`src/rtl/usb_pkg.sv`:
```
// rtl/usb_pkg.sv - shared FT245 types, bus-cycle states and 100 MHz timing defaults
package usb_pkg;

   typedef logic [7:0] byte_t;

   // FT245 write-cycle timing at 100 MHz, shared with the receive path
   localparam int unsigned FT_SETUP_CYC = 2;
   localparam int unsigned FT_WR_CYC    = 5;
   localparam int unsigned FT_HOLD_CYC  = 1;
   localparam int unsigned FT_RECOV_CYC = 6;

   typedef enum logic [2:0] {
      ST_IDLE,
      ST_REQ,
      ST_SETUP,
      ST_WR_HI,
      ST_HOLD,
      ST_RECOV
   } tx_state_e;

endpackage

```
`src/rtl/sync_fifo.sv`:
```
// rtl/sync_fifo.sv - parameterized single-clock FIFO with occupancy output
module sync_fifo #(
   parameter int WIDTH = 8,
   parameter int DEPTH = 16
) (
   input  logic                   clk,
   input  logic                   rst_n,
   input  logic                   push_i,
   input  logic [WIDTH-1:0]       push_data_i,
   input  logic                   pop_i,
   output logic [WIDTH-1:0]       head_o,
   output logic                   full_o,
   output logic                   empty_o,
   output logic [$clog2(DEPTH):0] level_o
);
   localparam int AW = $clog2(DEPTH);
   localparam logic [AW:0]   FULL_LVL = (AW+1)'(DEPTH);
   localparam logic [AW:0]   LVL_ONE  = (AW+1)'(1);
   localparam logic [AW-1:0] PTR_ONE  = AW'(1);

   logic [WIDTH-1:0] mem_q [DEPTH];
   logic [AW-1:0]    wr_ptr_q, rd_ptr_q;
   logic [AW:0]      level_q;
   logic             do_push, do_pop;

   assign full_o  = (level_q == FULL_LVL);
   assign empty_o = (level_q == '0);
   assign do_push = push_i && !full_o;
   assign do_pop  = pop_i && !empty_o;
   assign head_o  = mem_q[rd_ptr_q];
   assign level_o = level_q;

   // byte storage, written at the tail
   always_ff @(posedge clk) begin
      if (do_push) mem_q[wr_ptr_q] <= push_data_i;
   end

   // pointers wrap naturally at DEPTH; level tracks push/pop balance
   always_ff @(posedge clk or negedge rst_n) begin
      if (!rst_n) begin
         wr_ptr_q <= '0;
         rd_ptr_q <= '0;
         level_q  <= '0;
      end else begin
         if (do_push) wr_ptr_q <= wr_ptr_q + PTR_ONE;
         if (do_pop)  rd_ptr_q <= rd_ptr_q + PTR_ONE;
         case ({do_push, do_pop})
            2'b10:   level_q <= level_q + LVL_ONE;
            2'b01:   level_q <= level_q - LVL_ONE;
            default: level_q <= level_q;
         endcase
      end
   end

endmodule

```
`src/rtl/usb_tx.sv`:
```
// rtl/usb_tx.sv - FT245 write engine: byte FIFO, bus arbitration, WR strobe timing; SI flush under SI_FLUSH_EN
module usb_tx
   import usb_pkg::*;
#(
   parameter int unsigned DEPTH     = 16,
   parameter int unsigned SETUP_CYC = FT_SETUP_CYC,
   parameter int unsigned WR_CYC    = FT_WR_CYC,
   parameter int unsigned HOLD_CYC  = FT_HOLD_CYC,
   parameter int unsigned RECOV_CYC = FT_RECOV_CYC
`ifdef SI_FLUSH_EN
   ,
   parameter int unsigned SI_IDLE_CYC  = 1000,
   parameter int unsigned SI_PULSE_CYC = 5
`endif
) (
   input  logic                   clk,
   input  logic                   rst_n,
   input  byte_t                  tx_data,
   input  logic                   tx_valid,
   output logic                   tx_ready,
   input  logic                   txe,
   output logic                   wr,
   output byte_t                  d_out,
   output logic                   d_oe,
   input  logic                   bus_gnt,
   output logic                   bus_busy,
   output logic                   SI,
   output logic [$clog2(DEPTH):0] fifo_level
);
   tx_state_e   state_q, state_d;
   logic [15:0] cnt_q, cnt_d;
   logic        wr_q, wr_d, d_oe_q, d_oe_d, bus_busy_q, bus_busy_d;
   byte_t       d_out_q, d_out_d;
   logic        txe_s1_q, txe_s_q;
   logic        push, pop, fifo_full, fifo_empty, si_block;
   byte_t       head;

   assign tx_ready = !fifo_full;
   assign push     = tx_valid && tx_ready;
   assign wr       = wr_q;
   assign d_oe     = d_oe_q;
   assign d_out    = d_out_q;
   assign bus_busy = bus_busy_q;

   sync_fifo #(
      .WIDTH(8),
      .DEPTH(DEPTH)
   ) u_fifo (
      .clk        (clk),
      .rst_n      (rst_n),
      .push_i     (push),
      .push_data_i(tx_data),
      .pop_i      (pop),
      .head_o     (head),
      .full_o     (fifo_full),
      .empty_o    (fifo_empty),
      .level_o    (fifo_level)
   );

   // TXE# is asynchronous to clk; idle-high means "device not ready"
   always_ff @(posedge clk or negedge rst_n) begin
      if (!rst_n) begin
         txe_s1_q <= 1'b1;
         txe_s_q  <= 1'b1;
      end else begin
         txe_s1_q <= txe;
         txe_s_q  <= txe_s1_q;
      end
   end

   // bus-cycle sequencing; once REQ is left the cycle runs to completion
   always_comb begin
      state_d = state_q;
      cnt_d   = cnt_q + 16'd1;
      d_out_d = d_out_q;
      pop     = 1'b0;
      case (state_q)
         ST_IDLE: begin
            cnt_d = '0;
            if (!fifo_empty && !txe_s_q && !si_block) state_d = ST_REQ;
         end
         ST_REQ: begin
            cnt_d = '0;
            if (bus_gnt) begin
               d_out_d = head;
               state_d = ST_SETUP;
            end
         end
         ST_SETUP: if (cnt_q == 16'(SETUP_CYC - 1)) begin
            cnt_d   = '0;
            state_d = ST_WR_HI;
         end
         ST_WR_HI: if (cnt_q == 16'(WR_CYC - 1)) begin
            cnt_d   = '0;
            pop     = 1'b1;
            state_d = ST_HOLD;
         end
         ST_HOLD: if (cnt_q == 16'(HOLD_CYC - 1)) begin
            cnt_d   = '0;
            state_d = ST_RECOV;
         end
         ST_RECOV: if (cnt_q == 16'(RECOV_CYC - 1)) begin
            cnt_d   = '0;
            state_d = ST_IDLE;
         end
         default: begin
            cnt_d   = '0;
            state_d = ST_IDLE;
         end
      endcase
      wr_d       = (state_d == ST_WR_HI);
      d_oe_d     = (state_d == ST_SETUP) || (state_d == ST_WR_HI) || (state_d == ST_HOLD);
      bus_busy_d = (state_d != ST_IDLE);
   end

   // state and registered bus outputs; reset drops wr/d_oe without a clock
   always_ff @(posedge clk or negedge rst_n) begin
      if (!rst_n) begin
         state_q    <= ST_IDLE;
         cnt_q      <= '0;
         wr_q       <= 1'b0;
         d_oe_q     <= 1'b0;
         d_out_q    <= '0;
         bus_busy_q <= 1'b0;
      end else begin
         state_q    <= state_d;
         cnt_q      <= cnt_d;
         wr_q       <= wr_d;
         d_oe_q     <= d_oe_d;
         d_out_q    <= d_out_d;
         bus_busy_q <= bus_busy_d;
      end
   end

`ifdef SI_FLUSH_EN
   logic [31:0] idle_cnt_q, pulse_cnt_q;
   logic        armed_q, pulse_q, idle_tick, pulse_start;

   assign idle_tick   = (state_q == ST_IDLE) && fifo_empty;
   assign pulse_start = armed_q && !pulse_q && idle_tick && (idle_cnt_q == SI_IDLE_CYC - 1);
   assign si_block    = pulse_q || pulse_start;
   assign SI          = !pulse_q;

   // idle timer restarted by each pop; one SI pulse per burst of sent bytes
   always_ff @(posedge clk or negedge rst_n) begin
      if (!rst_n) begin
         idle_cnt_q  <= '0;
         pulse_cnt_q <= '0;
         armed_q     <= 1'b0;
         pulse_q     <= 1'b0;
      end else begin
         if (pop) idle_cnt_q <= '0;
         else if (idle_tick && idle_cnt_q != SI_IDLE_CYC) idle_cnt_q <= idle_cnt_q + 32'd1;
         if (pop) armed_q <= 1'b1;
         else if (pulse_start) armed_q <= 1'b0;
         if (pulse_start) begin
            pulse_q     <= 1'b1;
            pulse_cnt_q <= '0;
         end else if (pulse_q) begin
            if (pulse_cnt_q == SI_PULSE_CYC - 1) pulse_q <= 1'b0;
            else pulse_cnt_q <= pulse_cnt_q + 32'd1;
         end
      end
   end
`else
   assign SI       = 1'b1;
   assign si_block = 1'b0;
`endif

endmodule

```
`config.mk`:
```
export PLATFORM = ihp-sg13g2
export DESIGN_NAME = usb_tx
export DESIGN_NICKNAME = d
export VERILOG_FILES = /design/src/rtl/usb_pkg.sv /design/src/rtl/sync_fifo.sv /design/src/rtl/usb_tx.sv
export SDC_FILE = /design/constraint.sdc
export NUM_CORES = 1
export LEC_CHECK = 0
export ABC_AREA = 1
export BUFFER_PORTS_ARGS = -buffer_cell sg13g2_buf_2
export CORE_UTILIZATION = 37
export DETAILED_ROUTE_END_ITERATION = 16
export PLACE_DENSITY_LB_ADDON = 0.2
export SLEW_MARGIN = 15
export SYNTH_ARGS = -nofsm -noshare
export SYNTH_HDL_FRONTEND = slang
export SYNTH_SLANG_ARGS = --single-unit
export TNS_END_PERCENT = 1
```
`constraint.sdc`:
```
create_clock -name clk -period 3.8 [get_ports clk]
set_clock_uncertainty 0.15 [all_clocks]
set_input_delay 0.76 -clock clk [delete_from_list [all_inputs] [get_ports clk]]
set_output_delay 0.76 -clock clk [all_outputs]
set_load 0.03 [all_outputs]
```
==> results of run 1 <==
kinds of logic (layout without fill, tap and decap cells):
| group | after synthesis | in the layout | share of synthesized area |
|---|---|---|---|
| buffers and inverters | 98 | 225 | 0.04521 |
| DFF | 173 | 173 | 0.5801 |
| other | 1 | 129 | 0.0004968 |
| and+or+nand+nor | 401 | 401 | 0.2276 |
| AOI/OAI and AO/OA | 213 | 213 | 0.1386 |
| xor gates and xnor gates | 8 | 8 | 0.007948 |
stage by stage:
step / util / setup slack [ns] / total power, mW
global placement: 0.4115 / 1.727 / 5.231
CTS: 0.4519 / 1.736 / 7.128
floorplan: - / 2.010 / 4.737
global route: 0.4519 / 1.650 / 7.468
detailed placement: 0.4115 / 1.724 / 5.248
finish: 0.4519 / 1.762 / 7.101
critical path, delay by kind of cell (launching register included):
family / cells / cell delay [ns]
buffers and inverters: 2 / 0.25
flip-flops: 1 / 0.20
AND/OR/NAND/NOR: 2 / 0.32
registers in the layout, summed over array words and instances, names as in the netlist:
| signal | flops |
|---|---|
| bus_busy | 1 |
| cnt_q | 16 |
| d_oe | 1 |
| d_out | 8 |
| state_q | 3 |
| txe_s1_q | 1 |
| txe_s_q | 1 |
| u_fifo.level_o | 5 |
| u_fifo.mem_q | 128 |
| u_fifo.rd_ptr_q | 4 |
| u_fifo.wr_ptr_q | 4 |
| wr | 1 |
layout by cell type, fill, tap and decap left out, types with 18 or more instances in the layout:
master    netlist  routed
nand2b_1       49      49
buf_1          47      88
o21ai_1       157     157
nand2_1       176     176
inv_1          44      57
nor2_1         55      55
a21oi_1        33      33
buf_8           1      33
tiehi           1     129
nor3_1         18      18
nand3_1        66      66
dfrbpq_1      173     173
buf_2           3      29
synthesized netlist by cell type (all sizes together):
master,number
and2,2
nand2,189
nand3b,2
nor2b,7
inv,46
or3,1
dfrbpq,173
o21ai,157
a21oi,34
nand4,4
a221oi,9
a22oi,5
xnor2,8
tiehi,1
nand3,66
nor2,55
a21o,8
nand2b,49
nor3,25
buf,52
or2,1
power by group through the flow:
stage / Clock, mW / Combinational [mW] / Sequential (mW)
2_1_floorplan: 0 / 1.01 / 3.73
3_3_place_gp: 0 / 1.48 / 3.75
3_5_place_dp: 0 / 1.50 / 3.75
4_1_cts: 1.88 / 1.51 / 3.73
5_1_grt: 1.97 / 1.71 / 3.79
6_report: 1.87 / 1.51 / 3.73
worst max-delay path by stage:
stage                                        from                       endpoint  slack [ns]
global placement                         tx_valid  u_fifo.mem_q[13][0]$_DFFE_PP_        1.73
CTS                 u_fifo.level_o[0]$_DFFE_PN0P_                       tx_ready        1.74
global route        u_fifo.level_o[0]$_DFFE_PN0P_                       tx_ready        1.65
floorplan           u_fifo.level_o[0]$_DFFE_PN0P_  u_fifo.level_o[4]$_DFFE_PN0P_        2.01
finish              u_fifo.level_o[0]$_DFFE_PN0P_                       tx_ready        1.76
detailed placement                       tx_valid  u_fifo.level_o[4]$_DFFE_PN0P_        1.72
metal layers:
| layer | vias to the layer above | track usage |
|---|---|---|
| Metal5 | - | 0 |
| Metal4 | 0 | 0.00007981 |
| Metal3 | 48 | 0.1206 |
| Metal2 | 2984 | 0.1667 |
| Metal1 | 3491 | - |
final cells by class:
type	count	area share
repair buffers	117	0.05121
clock buffers	49	0.08542
clock inverters	13	0.004019
flip-flops and latches	173	0.4813
tie cells	129	0.05317
multi-input cells	622	0.3105
inverters	46	0.01443
==> impl_metrics.toml, run 1 <==
[critical_path]
crit_required_ns = 2.89
worstPathArrival_ns = 1.13
timing.rr.start = "u_fifo.level_o[0]$_DFFE_PN0P_"
start_kind = "register"
reg2reg_slack_ns = 1.88
crit_fanout = 4
r2r_cells = 11
worstReg2RegEnd = "u_fifo.level_o[4]$_DFFE_PN0P_"
crit_type = "register to output port"
slowest_delay_ns = 0.20
endpoint_kind = "output port"
worstPathCellList = "inv_1 -> nand3_1 -> nand3b_1 -> buf_2"
cpMaxStageDelayCell = "dfrbpq_1"

[routing]
vias = 6523
wl_per_cell_um = 24.70
antenna_left = 0
wl_metal2_um = 14690
firstDrtPassIters = 4
wl_metal4_um = 223
viasPerCell = 5.677
drc = 0
top_layer_used = "Metal4"
first_iter_violations = 287
wl_um = 28380
wl_metal3_um = 13470

[sta]
hold_viol = 0
drv_fanout = 1
post-route-period-util = 0.5364
rsz0062_at_grt = "no"
fin_crit_ns = 2.038
setup-tns-final_ns = 0
hold_slack_ns = 0.04239
fmaxAchievable_mhz = 490.6
slew-limit-headroom = 0.8525
setup_viol = 0
maxSlewViolCount = 0
worst_slew_pin_slew_ns = 0.3698

[logic_synthesis]
ys_warn_count = 1
synth.avg_cell_area_um2 = 16.34
netlist_area_mm2 = 0.01461
synth_top_area_frac = 0.5801
ys_ff_latch = 173
synthCells = 894
synth_largest_area_cell = "dfrbpq_1"
seq_area_frac_synth = 0.5801
yosys-top-cells-area = "dfrbpq_1 58%, o21ai_1 9.7%, nand2_1 8.7%"
synth_cell_types = 29

[hold_path]
min_delay_path_depth = 0
hold_class = "register to register"
whs_endpoint = "txe_s_q$_DFF_PN1_"
hp-start = "txe_s1_q$_DFF_PN1_"

[global_routing]
globalRoute.totalOverflow = 0
antenna_found_initial = 0
grt_util_all_layers = 0.07079
grt_pass1_vias = 6836
grt_max_degree = 17
grt_pass1_wl_um = 44980

[floorplanning]
die_x_um = 233.7
dieArea_mm2 = 0.05462
num_rows = 52
die_h_um = 233.7
core_area_mm2 = 0.03897
start_util = 0.3749
taps = 0
io-pin-count = 31

[clocking]
clk_path_buf_depth = 3
cts.repair.resized = 0
numCtsBuffers = 49
clk_latency_ns = 0.37
holdBufCountCts = 0
clk_pin_slew_worst_paths_ns = 0.03
cts_setup_buffers = 0
clock-root-buffer = "buf_8"
cts_tree = "built"
cts_num_sinks = 173
cts_max_level = 5

[pwr]
vdd_ir_drop_max_uv = 10060
p_int_mw = 5.292
seq_power_share = 0.525
power_density_mw_per_mm2 = 403.3
netSwitchingPower_mw = 1.808
p_leak_nw = 1426
power_frac_clock = 0.263
switching_share = 0.2546
combinationalPowerShare = 0.212

[layout]
syn_to_final_growth_pct = 20.53
antennaDiodeCount = 0
final_cell_count_no_fill = 1149
nNetsFinal = 1151
ff_latch_area_mm2 = 0.008475
postLayoutCellArea_mm2 = 0.01761
multi_input_area_mm2 = 0.005467
fill_cells = 2340
drive_gt1_frac = 0.09138

[placement]
hpwl_um = 21070
dpl-instance-area_mm2 = 0.01603
place_inst = 1087
gp_congestion = 0.4424
io_buffers = 29

[status]
status = "finished, violations left"
violations = "fanout limit"

[run]
cap_violations = 0
Power figures use the tool's default switching activity.
==> run 2, diff against run 1 <==
- clock period: 3.8 -> 1.7 ns (I/O delays scaled with it)
==> run 2 against run 1 <==
Effect of this change:
- the flow still finishes with violations (fanout limit)
- cell count grew 2.8%
- global-route usage shrank 0.15 points
- power grew 130%
- setup slack lost 1.7 ns
- hold slack gained 0.0022 ns
- critical path type is now register to register
- highest routed layer unchanged
==> impl_metrics.toml, run 2 (synthesis gave the netlist of run 1 again) <==
[critical_path]
cpMaxStageDelayCell = "dfrbpq_2"
crit_type = "register to register"
slowest_delay_ns = 0.20
start_kind = "register"
path_common_cell = "nand2_2"
crit_required_ns = 1.79
path_buf_inv = 0
crit_fanout = 4
worstPathArrival_ns = 1.73
worstReg2RegEnd = "cnt_q[15]$_DFF_PN0_"
endpoint_kind = "register"
r2r_cells = 14
worstPathCellList = "nand2_2 -> nor3_2 -> nand2_2 -> nor3_2 -> nand2_2 -> nor2b_2 -> nand2_2 -> nor2b_2 -> nand2_2 -> nor2b_2 -> nand2_2 -> nor2b_2 -> nor2_1 -> nor3_2"
timing.rr.start = "cnt_q[0]$_DFF_PN0_"
cp_top_family = "simple AND/OR/NAND/NOR gates"
reg2reg_slack_ns = 0.07

[layout]
final_common_cell = "nand2_1"
nNetsFinal = 1183
postLayoutCellArea_mm2 = 0.01800
mostFrequentLayoutCells = "174 x nand2_1, 169 x dfrbpq_1, 157 x o21ai_1"
final_util = 0.4620
fill_cells = 2340
syn_to_final_growth_pct = 23.22
antennaDiodeCount = 0
largest_reg_flops = 128
drive_gt1_frac = 0.1279
largest_register = "u_fifo.mem_q"

[hold_path]
hold_class = "register to register"
hp-start = "txe_s1_q$_DFF_PN1_"
min_delay_path_depth = 0
whs_endpoint = "txe_s_q$_DFF_PN1_"

[pwr]
p_leak_nw = 1403
seq_power_share = 0.521
combinationalPowerShare = 0.220
switching_share = 0.2534
vdd_ir_drop_max_uv = 21530
power_frac_clock = 0.260
netSwitchingPower_mw = 4.056
power_density_mw_per_mm2 = 889.0
p_int_mw = 11.95

[sta]
post-route-period-util = 0.9613
maxSlewViolCount = 0
fin_crit_ns = 1.634
worst_slew_pin_slew_ns = 0.3205
slew-limit-headroom = 0.8722
drv_fanout = 1
hold_viol = 0
setup-tns-final_ns = 0
fmaxAchievable_mhz = 611.9
rsz0062_at_grt = "yes"
layout_setup_ws_ns = 0.06572
setup_viol = 0

[routing]
viasPerCell = 5.696
vias = 6727
first_iter_violations = 261
wl_per_cell_um = 23.98
firstDrtPassIters = 4
wl_um = 28320
antenna_left = 0
drc = 0

[placement]
dpl-instance-area_mm2 = 0.01634
hpwl_um = 21280
gp_congestion = 0.4576
pre_cts_ws_ns = 0.07000
io_buffers = 29

[global_routing]
grt_pass1_wl_um = 43840
globalRoute.totalOverflow = 0
grt_pass1_vias = 6820
grt_util_all_layers = 0.06924
grt_max_degree = 17
antenna_found_initial = 0

[clocking]
clock-root-buffer = "buf_8"
clk_pin_slew_worst_paths_ns = 0.03
cts_num_sinks = 173
cts_max_level = 5
clk_path_buf_depth = 3
clk_latency_ns = 0.37
cts_tree = "built"
numCtsBuffers = 49

[floorplanning]
core_area_mm2 = 0.03897
dieArea_mm2 = 0.05462
die_x_um = 233.7
num_rows = 52
taps = 0
io-pin-count = 31
die_h_um = 233.7
start_util = 0.3749

[run]
cap_violations = 0

[status]
status = "finished, violations left"
violations = "fanout limit"
==> run 2: cell types whose count changed in the layout (fill, tap and decap cells not counted), moves of 2 or more <==
cell,delta
buf_2,+30
buf_1,-6
buf_4,+5
dfrbpq_1,-4
dfrbpq_2,+4
buf_8,+2
inv_1,-2
inv_4,+2
nand2_1,-2
nand2_2,+2
==> run 2: layout make-up <==
cell class | count | area [um2] | share of cell area
clock inverter | 13 | 70.76 | 0.003931
clock buffer | 49 | 1504 | 0.08355
multi-input combinational | 622 | 5478 | 0.3043
sequential | 173 | 8482 | 0.4712
tie | 129 | 936.2 | 0.05201
timing repair buffer | 149 | 1266 | 0.07035
inverter | 46 | 264.9 | 0.01471
==> run 2: how the worst max path moves through the flow <==
stage	from	endpoint	slack (ns)	cells past startpoint
detailed placement	cnt_q[0]$_DFF_PN0_	cnt_q[15]$_DFF_PN0_	0.07	14
global placement	cnt_q[0]$_DFF_PN0_	cnt_q[15]$_DFF_PN0_	0.09	14
finish	cnt_q[0]$_DFF_PN0_	cnt_q[15]$_DFF_PN0_	0.07	14
global route	cnt_q[0]$_DFF_PN0_	cnt_q[15]$_DFF_PN0_	-0.08	14
floorplan	u_fifo.level_o[0]$_DFFE_PN0P_	u_fifo.level_o[4]$_DFFE_PN0P_	0.0006	11
CTS	u_fifo.level_o[3]$_DFFE_PN0P_	u_fifo.mem_q[4][4]$_DFFE_PP_	0.04	11
==> run 2: through the flow <==
stage,power (mW),hold slack (ns),std cells
2_1_floorplan,10.61,0.03358,1022
5_1_grt,16.79,0.02413,1181
3_5_place_dp,11.87,0.03542,1113
4_1_cts,16.05,0.02728,1176
3_3_place_gp,11.83,0.04099,1113
6_report,16.00,0.04461,1181
==> run 2: power by group through the flow <==
stage	combinational, mW	clock [mW]	sequential [mW]
2_1_floorplan	2.27	0	8.34
3_3_place_gp	3.46	0	8.37
5_1_grt	3.94	4.39	8.46
4_1_cts	3.51	4.20	8.34
3_5_place_dp	3.49	0	8.38
6_report	3.52	4.16	8.33
==> run 2: worst reg2reg max path, stage delays in order (launching register included) <==
cell and delay, ns:
dfrbpq_2 0.20, nand2_2 0.07, nor3_2 0.14, nand2_2 0.10, nor3_2 0.13, nand2_2 0.08, nor2b_2 0.08, nand2_2 0.07
nor2b_2 0.08, nand2_2 0.06, nor2b_2 0.08, nand2_2 0.07, nor2b_2 0.07, nor2_1 0.05, nor3_2 0.09
==> run 2: repair_timing <==
action / 4_1_cts / 5_1_grt
gates resized for setup: 0 / 11
hold endpoints to repair: 1 / 0
hold buffers: 1 / 0
endpoints found under the setup margin: 0 / 43
setup buffers: 0 / 5
==> run 2: metal layers <==
layer | track usage | wire (um)
Metal2 | 0.1650 | 14680
Metal3 | 0.1165 | 13150
Metal4 | 0 | 496
Metal5 | 0 | 0
==> run 3, diff against run 2 <==
- MAX_ROUTING_LAYER: default -> Metal4
==> run 3 against run 2 <==
Effect of this change:
- the run still ends with fanout limit unresolved
- routed wire length about the same
- cell count about the same
- clock power about the same
- combinational power barely moved
- power hardly changed
- maximum frequency is essentially flat
- hold slack lost 0.0010 ns
- highest routed layer unchanged
- critical path depth unchanged
- setup slack got worse by 0.0013 ns
- sequential share of layout area is essentially flat
- final area hardly changed
- via count fell by 0.94%
==> impl_metrics.toml, run 3 (synthesis gave the netlist of run 1 again) <==
[clocking]
clk_path_buf_depth = 3
clock-root-buffer = "buf_8"
cts_max_level = 5
clk_pin_slew_worst_paths_ns = 0.03
cts_num_sinks = 173
cts_tree = "built"
numCtsBuffers = 49
clk_latency_ns = 0.37

[floorplanning]
num_rows = 52
core_area_mm2 = 0.03897
io-pin-count = 31
start_util = 0.3749
die_x_um = 233.7
dieArea_mm2 = 0.05462
taps = 0
die_h_um = 233.7

[critical_path]
start_kind = "register"
worstReg2RegEnd = "cnt_q[15]$_DFF_PN0_"
timing.rr.start = "cnt_q[0]$_DFF_PN0_"
crit_fanout = 4
worstPathArrival_ns = 1.72
r2r_cells = 14
reg2reg_slack_ns = 0.06
crit_type = "register to register"
endpoint_kind = "register"
critPathLaunch = "cnt_q[0]$_DFF_PN0_"
crit_required_ns = 1.79

[routing]
wl_per_cell_um = 23.95
viasPerCell = 5.638
drc = 0
vias = 6664
first_iter_violations = 280
wl_metal3_um = 13060
firstDrtPassIters = 4
wl_metal4_um = 567
antenna_left = 0
wl_metal2_um = 14680
wl_um = 28300

[layout]
fill_cells = 2341
largest_reg_flops = 128
syn_to_final_growth_pct = 23.27
antennaDiodeCount = 0
postLayoutCellArea_mm2 = 0.01801
largest_register = "u_fifo.mem_q"
nNetsFinal = 1184
drive_gt1_frac = 0.1277
final_common_cell = "nand2_1"
mostFrequentLayoutCells = "174 x nand2_1, 169 x dfrbpq_1, 157 x o21ai_1"

[global_routing]
globalRoute.totalOverflow = 0
grtUsagemetal3 = 0.1173
antenna_found_initial = 0
grt_max_degree = 17
grt_util_all_layers = 0.09601
grt_pass1_vias = 6862
metal2_usage = 0.1649
top_usage_layer = "Metal2"
grtUsagemetal4 = 0
grt_pass1_wl_um = 43910

[placement]
hpwl_um = 21280
io_buffers = 29
gp_congestion = 0.5600
dpl-instance-area_mm2 = 0.01634

[sta]
maxSlewViolCount = 0
worst_slew_pin_slew_ns = 0.3032
hold_viol = 0
rsz0062_at_grt = "yes"
fin_crit_ns = 1.636
post-route-period-util = 0.9621
fmaxAchievable_mhz = 611.4
slew-limit-headroom = 0.8791
hold_slack_ns = 0.04360
setup_viol = 0
drv_fanout = 1
setup-tns-final_ns = 0

[pwr]
vdd_ir_drop_max_uv = 21550
p_total_mw = 16.01
p_leak_nw = 1403
power_density_mw_per_mm2 = 888.8

[status]
status = "finished, violations left"
violations = "fanout limit"

[hold_path]
hp-start = "tx_data[3]"
whs_endpoint = "u_fifo.mem_q[8][3]$_DFFE_PP_"
hold_class = "input port to register"
min_delay_path_depth = 3

[run]
cap_violations = 0
run 3: cell types whose count changed in the layout (fill, tap and decap cells not counted):
cell   delta
buf_1     +1
run 3: report_power, final:
group | switching [mW] | total (mW) | internal [mW]
registers | 0.566 | 8.33 | 7.77
logic | 2.16 | 3.53 | 1.37
clock network | 1.33 | 4.15 | 2.81
total | 4.06 | 16.0 | 11.9
run 3: what timing repair did:
action,4_1_cts,5_1_grt
gates resized for setup,0,11
endpoints found under the hold margin,1,0
setup buffers,0,6
setup endpoints to repair,0,43
hold buffers,1,0
run 3: cell type report:
| type | count | area [um2] | area share |
|---|---|---|---|
| flip-flops and latches | 173 | 8482 | 0.4710 |
| multi-input cells | 622 | 5478 | 0.3042 |
| clock buffers | 49 | 1504 | 0.08352 |
| repair buffers | 150 | 1274 | 0.07072 |
| tie cells | 129 | 936.2 | 0.05198 |
| inverters | 46 | 264.9 | 0.01471 |
| clock inverters | 13 | 70.76 | 0.003929 |
run 3: stage by stage:
| step | cells | util | setup WS (ns) |
|---|---|---|---|
| 2_1_floorplan | 1022 | - | 0.0005985 |
| 3_3_place_gp | 1113 | 0.4194 | 0.09191 |
| 3_5_place_dp | 1113 | 0.4194 | 0.07000 |
| 4_1_cts | 1176 | 0.4602 | 0.04111 |
| 5_1_grt | 1182 | 0.4622 | -0.08030 |
| 6_report | 1182 | 0.4622 | 0.06443 |
run 3: metal layers:
metal,share of wire,up-vias
Metal5,0,-
Metal4,0.020,0
Metal3,0.46,76
Metal2,0.52,3031
Metal1,-,3557
run 3: how the worst max path moves through the flow:
| stage | cells after the start | slack [ns] | to |
|---|---|---|---|
| 2_1_floorplan | 11 | 0.0006 | u_fifo.level_o[4]$_DFFE_PN0P_ |
| 3_3_place_gp | 14 | 0.09 | cnt_q[15]$_DFF_PN0_ |
| 3_5_place_dp | 14 | 0.07 | cnt_q[15]$_DFF_PN0_ |
| 4_1_cts | 11 | 0.04 | u_fifo.mem_q[4][4]$_DFFE_PP_ |
| 5_1_grt | 14 | -0.08 | cnt_q[15]$_DFF_PN0_ |
| 6_report | 14 | 0.06 | cnt_q[15]$_DFF_PN0_ |
run 3: worst max-delay path, cell delays in order, from the launching register on:
cell	delay [ns]
dfrbpq_2	0.20
nand2_2	0.08
nor3_2	0.14
nand2_2	0.10
nor3_2	0.13
nand2_2	0.08
nor2b_2	0.08
nand2_2	0.07
nor2b_2	0.08
nand2_2	0.06
nor2b_2	0.08
nand2_2	0.07
nor2b_2	0.07
nor2_1	0.05
nor3_2	0.09
